===== src/rtl/line_buffer_window.sv =====
// ---------------------------------------------------------------------------
// line_buffer_window
// Streaming KxK sliding-window generator for a square feature map delivered
// in raster order, one pixel per accepted strobe. K-1 line buffers keep the
// previous rows, so each accepted pixel completes one vertical K-pixel
// column. That column is shifted into a KxK window register. A window is
// flagged valid only when it lies fully inside the map, so windows that
// would straddle a row boundary are never reported.
// ---------------------------------------------------------------------------
module line_buffer_window #(
    parameter int I_BW    = 8,
    parameter int IF_SIZE = 28,
    parameter int K       = 3
) (
    input  logic                  clk,
    input  logic                  global_rst_n,
    input  logic                  i_ce,
    input  logic                  i_rst,
    input  logic                  i_load_data,
    input  logic [I_BW-1:0]       i_data,
    output logic [K*K*I_BW-1:0]   o_window,
    output logic                  o_valid,
    output logic                  o_done
);

    localparam int              CW   = (IF_SIZE > 1) ? $clog2(IF_SIZE) : 1;
    localparam logic [CW-1:0]   LAST = CW'(IF_SIZE - 1);
    localparam logic [CW-1:0]   KM1  = CW'(K - 1);

    // Position of the pixel being accepted on the current edge.
    logic [CW-1:0]   r_row;
    logic [CW-1:0]   r_col;

    // Line buffers: index 0 holds the oldest row, index K-2 the newest one.
    logic [I_BW-1:0] r_lb  [K-1][IF_SIZE];

    // Window register: [row][col], row 0 oldest, col 0 leftmost.
    logic [I_BW-1:0] r_win [K][K];

    logic            r_valid;
    logic            r_done;

    // The K-pixel vertical column completed by the current input pixel.
    logic [I_BW-1:0] w_col [K];
    logic            w_accept;
    logic            w_col_last;
    logic            w_row_last;

    assign w_accept   = i_ce & i_load_data & ~i_rst;
    assign w_col_last = (r_col == LAST);
    assign w_row_last = (r_row == LAST);

    // Gather the stored pixels above the current position plus the new pixel.
    always_comb begin
        // NOTE: every element gets a value on every pass, so no latch is inferred.
        for (int j = 0; j < K; j++) begin
            w_col[j] = '0;
        end
        for (int j = 0; j < K - 1; j++) begin
            w_col[j] = r_lb[j][r_col];
        end
        w_col[K-1] = i_data;
    end

    // Raster position counters; a frame clear wins over an accept.
    always_ff @(posedge clk or negedge global_rst_n) begin
        // NOTE: state registers use non-blocking assignments so all flops see pre-edge values.
        if (!global_rst_n) begin
            r_row <= '0;
            r_col <= '0;
        end else if (i_rst) begin
            r_row <= '0;
            r_col <= '0;
        end else if (w_accept) begin
            if (w_col_last) begin
                r_col <= '0;
                r_row <= w_row_last ? '0 : r_row + CW'(1);
            end else begin
                r_col <= r_col + CW'(1);
            end
        end
    end

    // Line buffers: each column slot moves up one row and takes in the new pixel.
    always_ff @(posedge clk or negedge global_rst_n) begin
        // NOTE: this storage sits in flops and must come up as zero, so every entry is reset here.
        if (!global_rst_n) begin
            for (int j = 0; j < K - 1; j++) begin
                for (int x = 0; x < IF_SIZE; x++) begin
                    r_lb[j][x] <= '0;
                end
            end
        end else if (w_accept) begin
            for (int j = 0; j < K - 1; j++) begin
                r_lb[j][r_col] <= w_col[j+1];
            end
        end
    end

    // Window register: shift one column left and load the new column on the right.
    always_ff @(posedge clk or negedge global_rst_n) begin
        if (!global_rst_n) begin
            for (int r = 0; r < K; r++) begin
                for (int c = 0; c < K; c++) begin
                    r_win[r][c] <= '0;
                end
            end
        end else if (w_accept) begin
            for (int r = 0; r < K; r++) begin
                for (int c = 0; c < K - 1; c++) begin
                    r_win[r][c] <= r_win[r][c+1];
                end
                r_win[r][K-1] <= w_col[r];
            end
        end
    end

    // Valid/done flags: a window is complete once the K-1 fill rows and columns have passed.
    always_ff @(posedge clk or negedge global_rst_n) begin
        if (!global_rst_n) begin
            r_valid <= 1'b0;
            r_done  <= 1'b0;
        end else if (i_rst) begin
            r_valid <= 1'b0;
            r_done  <= 1'b0;
        end else begin
            r_valid <= w_accept && (r_row >= KM1) && (r_col >= KM1);
            r_done  <= w_accept && w_row_last && w_col_last;
        end
    end

    // Flatten the window so that element (r,c) sits at slot r*K+c.
    always_comb begin
        o_window = '0;
        for (int r = 0; r < K; r++) begin
            for (int c = 0; c < K; c++) begin
                o_window[(r*K+c)*I_BW +: I_BW] = r_win[r][c];
            end
        end
    end

    assign o_valid = r_valid;
    assign o_done  = r_done;

endmodule


===== config.mk =====
export PLATFORM = asap7
export DESIGN_NAME = line_buffer_window
export DESIGN_NICKNAME = d
export VERILOG_FILES = /design/src/rtl/line_buffer_window.sv
export SDC_FILE = /design/constraint.sdc
export NUM_CORES = 1
export LEC_CHECK = 0
export BUFFER_PORTS_ARGS = -buffer_cell BUFx2_ASAP7_75t_R
export CAP_MARGIN = 25
export CORE_ASPECT_RATIO = 1.25
export CORE_MARGIN = 1.2
export CORE_UTILIZATION = 60
export CORNER = WC
export CTS_BUF_LIST = BUFx8_ASAP7_75t_R
export CTS_CLUSTER_SIZE = 30
export DETAILED_ROUTE_END_ITERATION = 16
export PLACE_DENSITY = 0.84
export REMOVE_ABC_BUFFERS = 1
export SYNTH_ARGS = -nofsm -noshare
export SYNTH_HDL_FRONTEND = slang
export SYNTH_SLANG_ARGS = --single-unit

===== constraint.sdc =====
# times in ps, capacitances in fF
create_clock -name clk -period 1470 [get_ports clk]
set_input_delay 294 -clock clk [delete_from_list [all_inputs] [get_ports clk]]
set_output_delay 294 -clock clk [all_outputs]
set_load 0.5 [all_outputs]

Word level (Yosys, flattened, before mapping)
Index checks and enable logic that the tools add are counted.

storage, ports and cells
  output and inout bits = 74
  word-level logic and storage cells = 108
  register bits = 532

operators by class
  equality and inequality tests = 2
  bitwise gates (word level) = 4
  muxes and demuxes = 19
  reductions and logical operators = 8
  add/subtract/negate cells = 2
  $lt $le $gt $ge = 4

operators by type and width
  cell                 number
  $bwmux 224           2
  $bmux 8 s5           2
  $demux 8 s5          1
  $mux 8               5
  $mux 5               7
  $add 5x1->5 const B  2
  $eq 5x5->1 const B   2
  $ge 5x2->1 const B   2
  $ge 6x6->1 const B   1
  $lt 6x1->1 const B   1
  $not 5->6            1
  $logic_and 1x1->1    5
  $reduce_bool 2->1    2
  $and 1x1->1          2
  $mux 1               2
  $reduce_and 2->1     1
  $not 1->1            1

Depth between registers and ports, before layout
Gate-level depths: netlist (run 1).

  depth in word-level cells = 6
  mapped depth = 11

Least setup slack after synthesis (run 1)
OpenSTA, ideal clock, no wires.

  path type = in2reg
  from = in i_ce
  to = reg r_lb[422] (netlist bit)
  slack = 779.0 ps
  cell stages on the path = 9
  arrival = 656.6 ps
  path buffers = 4
  cells stage by stage = NAND2x1 OR2x2 BUFx2 BUFx2 OR3x1 BUFx2 BUFx2 NAND2x1 OA21x2

between the ends
  cells in the longest elaborated chain, start to end = 2

RTL lines
  item                             RTL line  RTL
  from (decl)                      17        input logic i_ce,
  $and 1x1->1 (2 in series)        49        assign w_accept = i_ce & i_load_data & ~i_rst;
  to (signal, indexed assignment)  95        r_lb[j][r_col] <= w_col[j+1];
  to (decl)                        35        logic [I_BW-1:0] r_lb [K-1][IF_SIZE];

Every way passes these cells.
A chain may end at the register's enable or synchronous reset.

Worst setup path in the final report (run 1)
  from = reg r_col[1]
  to = reg r_win (netlist bit o_window[20])

between the ends
  cells in the longest elaborated chain, start to end = 4

RTL lines
  item                                        RTL line  RTL
  from (decl)                                 32        logic [CW-1:0] r_col;
  from (signal assigned)                      79        r_col <= r_col + CW'(1);
  $not 5->6 (not written as such)             60        w_col[j] = r_lb[j][r_col];
  $bmux 8 s5                                  60
  $mux 8 (not written as such) (2 in series)  60
  to (signal, indexed assignment)             111       r_win[r][c] <= r_win[r][c+1];
  to (signal, indexed assignment)             113       r_win[r][K-1] <= w_col[r];
  to (decl)                                   38        logic [I_BW-1:0] r_win [K][K];

Every way passes these cells. The select of a mux whose other input is x is not followed.

==> results.tsv, run 1 <==
stage	metric	value	unit
drt	Iteration-0 DRC Markers	948	
min_path	hold_sp	r_row[2]	
sta	Hold Vio Cnt, Final	0	
drt	detailed-route DRC error count	0	
layout	fillers	3159	
pwr	PD cells	1664	mW/mm^2
layout	Area growth, synth to finish	8.351	%
critical_path	Crit path max-delay family	buffers and inverters	
pwr	sw frac	0.2861	
pwr	clock share of power	0.341	
synthesis	#FFs+latches synth	532	
clock_tree	CTS Hold Buffers Added	0	
drt	Vias	28150	
critical_path	slowest CP cell	BUFx5	
global_routing	first-pass GRT wire length	14.11	mm
synthesis	register area share after synthesis	0.5040	
sta	Worst Max-Slew Pin Slew	285.1	ps
clock_tree	CTS root buf	BUFx8	
critical_path	critical path launch point type	flop	
critical_path	reg-to-reg critical path startpoint	r_col[1]	
critical_path	most used cell, CP	BUFx5	
status	status	finished, final reports clean	
place	Post-DP HPWL	6.025	mm
floorplan	Die Ht	31.27	um
critical_path	flop2flop setup slack	607	ps
drt	Routed WL	9.298	mm
clock_tree	Post-CTS Setup Inserts	0	
run	max_cap viols	0	
place	setup slack at placement	533.2	ps
clock_tree	total CTS buffers	60	
sta	Final Slew Violations	0	
pwr	P_sw	206.4	uW
synthesis	Post-Syn Instances	2773	
critical_path	Reg2Reg Depth	9	
layout	Antenna Cells	0	
sta	worst relative slew slack	0.1091	
place	dpl cells	3388	
floorplan	Boundary Pins	87	
pwr	Flop pwr share	0.457	
floorplan	CORE AREA	658.4	sq um
clock_tree	clock sink count	532	
synthesis	synth top area cells	DFFASRHQNx1, OA21x2, NAND2x1	
sta	RSZ-0062 raised after global routing	false	
place	gp weighted congestion	0.6171	
drt	routed length per instance	2.663	um
synthesis	post-synth top area share	0.5040	
min_path	Worst Hold Path EP	r_row[2]	
synthesis	Synth Warn #	1	
synthesis	Synth cell types	36	
synthesis	Yosys top cell by area	DFFASRHQNx1	
drt	antenna viol nets, final	0	
critical_path	Worst Path Arrival	984	ps
sta	Worst Slack Setup Final	607.4	ps
layout	layout cell share with drive strength beyond 1	0.2543	
clock_tree	CTS tree	built	
synthesis	main flop type after synthesis	DFFASRHQNx1	
pwr	leak pwr	4453	nW
global_routing	GRT overflow	0	
floorplan	die area	797.4	sq um
critical_path	r2r endpoint	o_window[20]	
min_path	worst hold path type	flop to flop	
pwr	Logic pwr share	0.202	
global_routing	largest net degree at the start of global routing	96	
layout	fin util	0.6586	
sta	fmax	1.159	GHz
floorplan	Initial Utilization	0.6078	
critical_path	critical path endpoint category	flop	
layout	Final #Nets	3251	
sta	final setup violation count	0	
drt	DRT Pass-1 Iters	4	
clock_tree	# H-tree levels	2	
global_routing	gr usage total	0.1387	
clock_tree	post-CTS resize count	0	
critical_path	crit path kind	flop to flop	
critical_path	max incr delay on CP	139	ps
floorplan	DIE WIDTH	25.50	um
synthesis	Syn Std Cell Area	400.2	sq um
sta	Fin Clk Skew	10.15	ps
pwr	VDD IR-drop max	0.0006935	V
clock_tree	Skew-Pair Late Insertion Delay	132	ps
synthesis	syn avg cell area	0.1443	sq um
min_path	hold path cells	1	
pwr	total power	721.6	uW
sta	post-route minimum period	862.6	ps
clock_tree	Reg clk slew, reported paths	23	ps
critical_path	Worst Path Max Fanout	78	
clock_tree	Longest Clk Path Bufs	3	
critical_path	worst path cell trace	BUFx5 > BUFx5 > BUFx3 > OR2x2 > OAI21x1 > AO21x1 > AO32x1 > OR3x1 > OA21x2	
layout	non-filler cells, final	3491	
place	PortBufs	86	
global_routing	vias in the first global route	25051	
sta	Tcrit/Tclk final	0.5868	
critical_path	Critical Path RT	1592	ps
pwr	P_int	510.7	uW
critical_path	Worst Path Buf+Inv	3	
floorplan	Cell Rows	106	
drt	vias per inst	8.064	
synthesis	Post-synth ARST share	1.000	
sta	Final Hold Slack	101.1	ps
layout	commonest cells after routing, fill and taps aside	DFFASRHQNx1, TIEHIx1, NAND2x1	
==> per-layer routing <==
layer / global-route usage / wire length [um] / part of all wire / vias to the layer above
M4: 0.03237 / 1453 / 0.16 / 268
M7: 0.001263 / 9 / 0.00097 / -
M5: 0.02733 / 267 / 0.029 / 6
M1: - / - / - / 9605
M2: 0.3102 / 2690 / 0.29 / 15574
M6: 0.001020 / 8 / 0.00086 / 2
M3: 0.3055 / 4868 / 0.52 / 2695
==> worst max-delay path by stage <==
| stage | slack, ps | endpoint | cells after the start | startpoint |
|---|---|---|---|---|
| floorplan | -2041 | r_lb[364] | 6 | r_col[1] |
| global placement | 543 | r_lb[324] | 8 | i_ce |
| detailed placement | 533 | r_lb[325] | 8 | i_ce |
| CTS | 610 | o_window[19] | 9 | r_col[1] |
| global route | 588 | o_window[20] | 9 | r_col[1] |
| finish | 607 | o_window[20] | 9 | r_col[1] |
==> power groups by stage <==
stage	Sequential, mW	Clock [mW]	Combinational [mW]
CTS	0.329	0.246	0.144
floorplan	0.336	0	0.107
detailed placement	0.335	0	0.143
global placement	0.335	0	0.142
global route	0.331	0.257	0.152
finish	0.330	0.246	0.146
==> worst reg2reg max path: stages, from the launching register on <==
cell         delay, ps
DFFASRHQNx1        104
BUFx5               97
BUFx5              184
BUFx3              162
OR2x2              105
OAI21x1             20
AO21x1              42
AO32x1              55
OR3x1               53
OA21x2              31
==> cell families (layout without fill, tap and decap cells) <==
family                 count (synthesis)  after routing  synth area share
flip-flops                           532            532            0.5040
AO/OA/AOI/OAI                        864            864            0.2225
buffers and inverters                480            455           0.07484
AND/OR/NAND/NOR                      894            894            0.1978
other                                  1            532         0.0001093
XOR/XNOR                               2              2         0.0008016
==> cell type report <==
type / instances / area [sq um] / area share
Tap cell: 212 / 6.182 / 0.01426
Inverter: 227 / 9.987 / 0.02303
Clock inverter: 31 / 1.400 / 0.003228
Sequential cell: 532 / 201.7 / 0.4651
Multi-Input combinational cell: 1760 / 168.5 / 0.3886
Tie cell: 532 / 23.27 / 0.05367
Timing Repair Buffer: 125 / 9.973 / 0.02300
Clock buffer: 72 / 12.60 / 0.02905
==> synthesized netlist by cell type, types with 2 or more instances <==
library cell  count
AO31x2            2
AND5x1            5
XNOR2x2           2
OR5x1             2
AND3x1           41
AO21x1          318
OA33x2            3
NOR2x1          168
AO22x1            2
BUFx6f            9
AOI22x1           8
AOI21x1          19
BUFx3            34
OA22x2            7
OA21x2          322
OR4x2             2
BUFx2           207
AO33x2            7
AND4x1           17
AO221x1          18
INVx1           227
OR2x2            27
OR3x1           100
BUFx12f           2
AO32x1            6
OAI22x1          12
AOI221x1          4
AND2x2          162
OAI21x1          39
OA211x2          97
OR4x1            26
DFFASRHQNx1     532
NAND2x1         343
==> sequential cells by signal, indices dropped and copies added (netlist names) <==
register / cells
o_window: 72
o_done: 1
o_valid: 1
r_row: 5
r_lb: 448
r_col: 5
==> stage by stage <==
step	setup TNS [ps]	area (sq um)
finish	0	433.6
global route	0	433.6
global placement	0	419.6
CTS	0	433.6
detailed placement	0	419.6
floorplan	-645234	403.4
Power figures use the tool's default switching activity.
==> run 2, diff against run 1 <==
clock period = 840 ps   (was 1470 ps; I/O delays follow)
==> results.tsv, run 2 (synthesized netlist as in run 1, its figures left out) <==
stage	metric	value	unit
status	status	finished, final reports clean	
sta	post-route minimum period	727.7	ps
sta	Fin Clk Skew	8.967	ps
clock_tree	total CTS buffers	59	
critical_path	Critical Path RT	938	ps
floorplan	die area	797.4	sq um
sta	Worst Slack Setup Final	112.3	ps
global_routing	gr usage total	0.1412	
layout	fillers	3152	
sta	final setup violation count	0	
global_routing	first-pass GRT wire length	14.34	mm
drt	Routed WL	9.464	mm
global_routing	largest net degree at the start of global routing	94	
global_routing	vias in the first global route	25256	
layout	commonest cells after routing, fill and taps aside	DFFASRHQNx1, TIEHIx1, NAND2x1	
critical_path	Reg2Reg Depth	5	
floorplan	Die Ht	31.27	um
pwr	leak pwr	4533	nW
pwr	PD cells	2959	mW/mm^2
critical_path	Worst Path Max Fanout	61	
sta	Worst Max-Slew Pin Slew	288.8	ps
clock_tree	CTS root buf	BUFx8	
sta	fmax	1.374	GHz
drt	vias per inst	8.121	
clock_tree	Longest Clk Path Bufs	3	
clock_tree	Post-CTS Setup Inserts	0	
critical_path	Critical Path Sink	r_lb[302]	
floorplan	Boundary Pins	87	
sta	Final Slew Violations	0	
place	gp weighted congestion	0.6165	
sta	RSZ-0062 raised after global routing	false	
clock_tree	CTS Hold Buffers Added	0	
clock_tree	Skew-Pair Late Insertion Delay	131	ps
layout	fin util	0.6639	
layout	non-filler cells, final	3513	
clock_tree	post-CTS resize count	0	
drt	Iteration-0 DRC Markers	921	
place	dpl cells	3408	
min_path	worst hold path type	input pin to async pin	
layout	Antenna Cells	0	
floorplan	DIE WIDTH	25.50	um
pwr	VDD IR-drop max	0.001271	V
layout	max FFs per register	448	
run	max_cap viols	0	
drt	antenna viol nets, final	0	
critical_path	critical path endpoint category	flop	
critical_path	r2r endpoint	r_lb[302]	
floorplan	CORE AREA	658.4	sq um
critical_path	crit path kind	flop to flop	
drt	detailed-route DRC error count	0	
pwr	total power	1.293	mW
sta	Tcrit/Tclk final	0.8663	
floorplan	Cell Rows	106	
sta	Hold Vio Cnt, Final	0	
layout	Area growth, synth to finish	9.225	%
drt	Vias	28530	
critical_path	Worst Path Arrival	826	ps
critical_path	crit path from	r_col[0]	
layout	layout cell share with drive strength beyond 1	0.2626	
clock_tree	Reg clk slew, reported paths	23	ps
sta	worst relative slew slack	0.09739	
place	setup slack at placement	138.6	ps
clock_tree	CTS tree	built	
critical_path	critical path launch point type	flop	
clock_tree	# H-tree levels	2	
critical_path	flop2flop setup slack	112	ps
place	PortBufs	86	
clock_tree	clock sink count	532	
global_routing	GRT overflow	0	
layout	Reg with most FFs	r_lb	
layout	Final #Nets	3271	
critical_path	reg-to-reg critical path startpoint	r_col[0]	
place	Post-DP HPWL	6.122	mm
drt	routed length per instance	2.694	um
floorplan	Initial Utilization	0.6078	
drt	DRT Pass-1 Iters	4	
[run 2: changes by cell type in the layout (fill, tap and decap cells not counted)]
| cell | delta |
|---|---|
| BUFx2 | +18 |
| BUFx8 | +11 |
| INVx1 | -11 |
| BUFx24 | +1 |
| BUFx3 | +1 |
| BUFx5 | +1 |
| INVx5 | +1 |
[run 2: power breakdown]
group | switching [mW] | total, mW | internal (mW)
combinational | 0.131 | 0.251 | 0.118
clock | 0.202 | 0.466 | 0.264
sequential | 0.0288 | 0.576 | 0.545
[run 2: metal layers]
layer / global-route usage / share of wire / vias to the layer above / wire, um
M5: 0.03191 / 0.033 / 10 / 308
M4: 0.03286 / 0.16 / 274 / 1476
M6: 0 / 0.0011 / 0 / 10
M1: - / - / 9647 / -
M2: 0.3160 / 0.28 / 15805 / 2694
M7: 0 / 0 / - / 0
M3: 0.3090 / 0.53 / 2794 / 4973
[run 2: metrics by stage]
step                      hold slack (ps)  setup TNS [ps]  instance area [sq um]
after CTS                           54.25               0                  436.6
after global routing                50.96               0                  437.1
after global placement              95.75               0                  421.1
after floorplan                     92.37         -947289                  403.4
final                               56.21               0                  437.1
after detailed placement            98.18               0                  421.1
[run 2: worst min-delay path by stage]
| stage | end | slack, ps |
|---|---|---|
| final | r_lb[24] | 56 |
| after detailed placement | r_row[2] | 98 |
| after global routing | r_lb[24] | 51 |
| after CTS | r_lb[24] | 54 |
| after floorplan | r_row[2] | 92 |
| after global placement | r_row[2] | 96 |
[run 2: final cells by class]
class	count	area, sq um	area share
multi-input cells	1760	168.5	0.3855
well taps	212	6.182	0.01414
clock inverters	21	1.021	0.002335
clock buffers	83	14.52	0.03322
tie cells	532	23.27	0.05324
flip-flops and latches	532	201.7	0.4614
inverters	227	9.987	0.02285
repair buffers	146	11.93	0.02729
[run 2: worst max-delay path, cell delays in order (launching register included)]
cell	delay [ps]
DFFASRHQNx1	101
BUFx5	99
NAND2x1	114
BUFx2	119
OR3x1	164
OA21x2	75
==> run 3, diff against run 2 <==
clock period = 745 ps   (was 840 ps; I/O delays follow)
==> results.tsv, run 3 (synthesized netlist as in run 1, its figures left out) <==
stage	metric	value	unit
status	status	finished, final reports clean	
global_routing	first-pass GRT wire length	14.14	mm
floorplan	Die Ht	31.27	um
drt	vias per inst	7.998	
pwr	Flop pwr share	0.454	
floorplan	Initial Utilization	0.6078	
clock_tree	Skew-Pair Late Insertion Delay	134	ps
critical_path	Worst Path Arrival	802	ps
place	setup slack at placement	86.16	ps
clock_tree	# H-tree levels	2	
drt	DRT Pass-1 Iters	5	
critical_path	r2r endpoint	o_window[45]	
sta	Fin Clk Skew	11.94	ps
clock_tree	Longest Clk Path Bufs	3	
pwr	clock share of power	0.348	
pwr	sw frac	0.2836	
drt	detailed-route DRC error count	0	
critical_path	worst path cell trace	BUFx6f > BUFx5 > NAND2x1 > OA211x2 > AO21x1 > OA21x2 > OR4x1 > OA21x2	
layout	layout cell share with drive strength beyond 1	0.2656	
sta	Hold Vio Cnt, Final	0	
pwr	PD cells	3261	mW/mm^2
sta	Tcrit/Tclk final	0.9184	
drt	Routed WL	9.310	mm
layout	max FFs per register	448	
layout	commonest cells after routing, fill and taps aside	DFFASRHQNx1, TIEHIx1, NAND2x1	
global_routing	gr usage total	0.1388	
layout	post-route cell area	438.3	sq um
drt	antenna viol nets, final	0	
clock_tree	CTS root buf	BUFx8	
sta	worst relative slew slack	0.1160	
global_routing	M2 usage	0.3179	
pwr	VDD IR-drop max	0.001247	V
sta	post-route setup TNS	0	ps
min_path	worst hold path type	input pin to async pin	
layout	Antenna Cells	0	
global_routing	M3 usage in global routing	0.3062	
clock_tree	post-CTS resize count	0	
floorplan	CORE AREA	658.4	sq um
critical_path	crit path kind	flop to flop	
place	PortBufs	86	
clock_tree	total CTS buffers	59	
drt	Iteration-0 DRC Markers	944	
pwr	P_int	1.019	mW
critical_path	flop2flop setup slack	61	ps
critical_path	Worst Path Max Fanout	50	
sta	RSZ-0062 raised after global routing	false	
global_routing	M4 usage	0.02612	
clock_tree	Reg clk slew, reported paths	23	ps
pwr	P_sw	405.3	uW
place	area of placed instances	423.5	sq um
place	gp weighted congestion	0.5979	
sta	Worst Max-Slew Pin Slew	282.9	ps
critical_path	slowest CP cell	DFFASRHQNx1	
drt	Vias	28281	
clock_tree	CTS tree	built	
floorplan	Boundary Pins	87	
critical_path	critical path endpoint category	flop	
pwr	leak pwr	4567	nW
run	max_cap viols	0	
layout	Final #Nets	3296	
floorplan	Cell Rows	106	
sta	Final Slew Violations	0	
critical_path	reg-to-reg critical path startpoint	r_col[1]	
floorplan	DIE WIDTH	25.50	um
sta	Final Hold Slack	37.17	ps
pwr	Logic pwr share	0.198	
place	Post-DP HPWL	6.176	mm
clock_tree	Post-CTS Setup Inserts	0	
clock_tree	CTS Hold Buffers Added	0	
global_routing	GRT busiest layer	M2	
critical_path	Critical Path RT	863	ps
sta	fmax	1.461	GHz
critical_path	critical path launch point type	flop	
floorplan	die area	797.4	sq um
clock_tree	clock sink count	532	
sta	Worst Slack Setup Final	60.76	ps
layout	Reg with most FFs	r_lb	
critical_path	max incr delay on CP	118	ps
sta	post-route minimum period	684.2	ps
global_routing	largest net degree at the start of global routing	128	
layout	Area growth, synth to finish	9.531	%
drt	routed length per instance	2.633	um
critical_path	most used cell, CP	OA21x2	
global_routing	vias in the first global route	25334	
layout	fin util	0.6657	
critical_path	Reg2Reg Depth	8	
sta	final setup violation count	0	
global_routing	GRT overflow	0	
layout	fillers	3153	
==> run 3: critical path, delay by kind of cell, from the launching register on <==
family / cells / cell delay [ps]
buf+inv: 2 / 187
compound gates: 4 / 202
flops: 1 / 118
simple gates: 2 / 141
==> run 3: area by class of cell <==
class,instances,area [sq um],share of cell area
Sequential cell,532,201.7,0.4601
Clock buffer,75,13.12,0.02994
Timing Repair Buffer,171,14.33,0.03270
Clock inverter,27,1.239,0.002827
Multi-Input combinational cell,1760,168.5,0.3844
Inverter,227,9.987,0.02279
Tie cell,532,23.27,0.05309
Tap cell,212,6.182,0.01410
==> run 3: routing by layer <==
| metal | wire (um) | share of wire |
|---|---|---|
| M5 | 258 | 0.028 |
| M2 | 2669 | 0.29 |
| M4 | 1470 | 0.16 |
| M3 | 4907 | 0.53 |
| M6 | 2 | 0.00021 |
| M7 | 0 | 0 |
==> run 3: worst max path at each step <==
stage,start,endpoint
finish,r_col[1],o_window[45]
global route,r_col[1],o_window[45]
CTS,r_col[1],o_window[45]
detailed placement,r_col[1],o_window[45]
global placement,r_col[1],o_window[44]
floorplan,r_col[1],r_lb[364]
==> run 3: power by group through the flow <==
stage / clock network (mW) / logic, mW / registers [mW]
2_1_floorplan: 0 / 0.208 / 0.661
3_3_place_gp: 0 / 0.275 / 0.659
3_5_place_dp: 0 / 0.279 / 0.660
4_1_cts: 0.495 / 0.280 / 0.648
5_1_grt: 0.518 / 0.296 / 0.651
6_report: 0.498 / 0.283 / 0.648
==> run 3: per-stage QoR <==
| step | cells | power [mW] |
|---|---|---|
| final | 3536 | 1.429 |
| after global routing | 3536 | 1.465 |
| after CTS | 3535 | 1.423 |
| after detailed placement | 3433 | 0.9386 |
| after global placement | 3433 | 0.9341 |
| after floorplan | 3051 | 0.8690 |
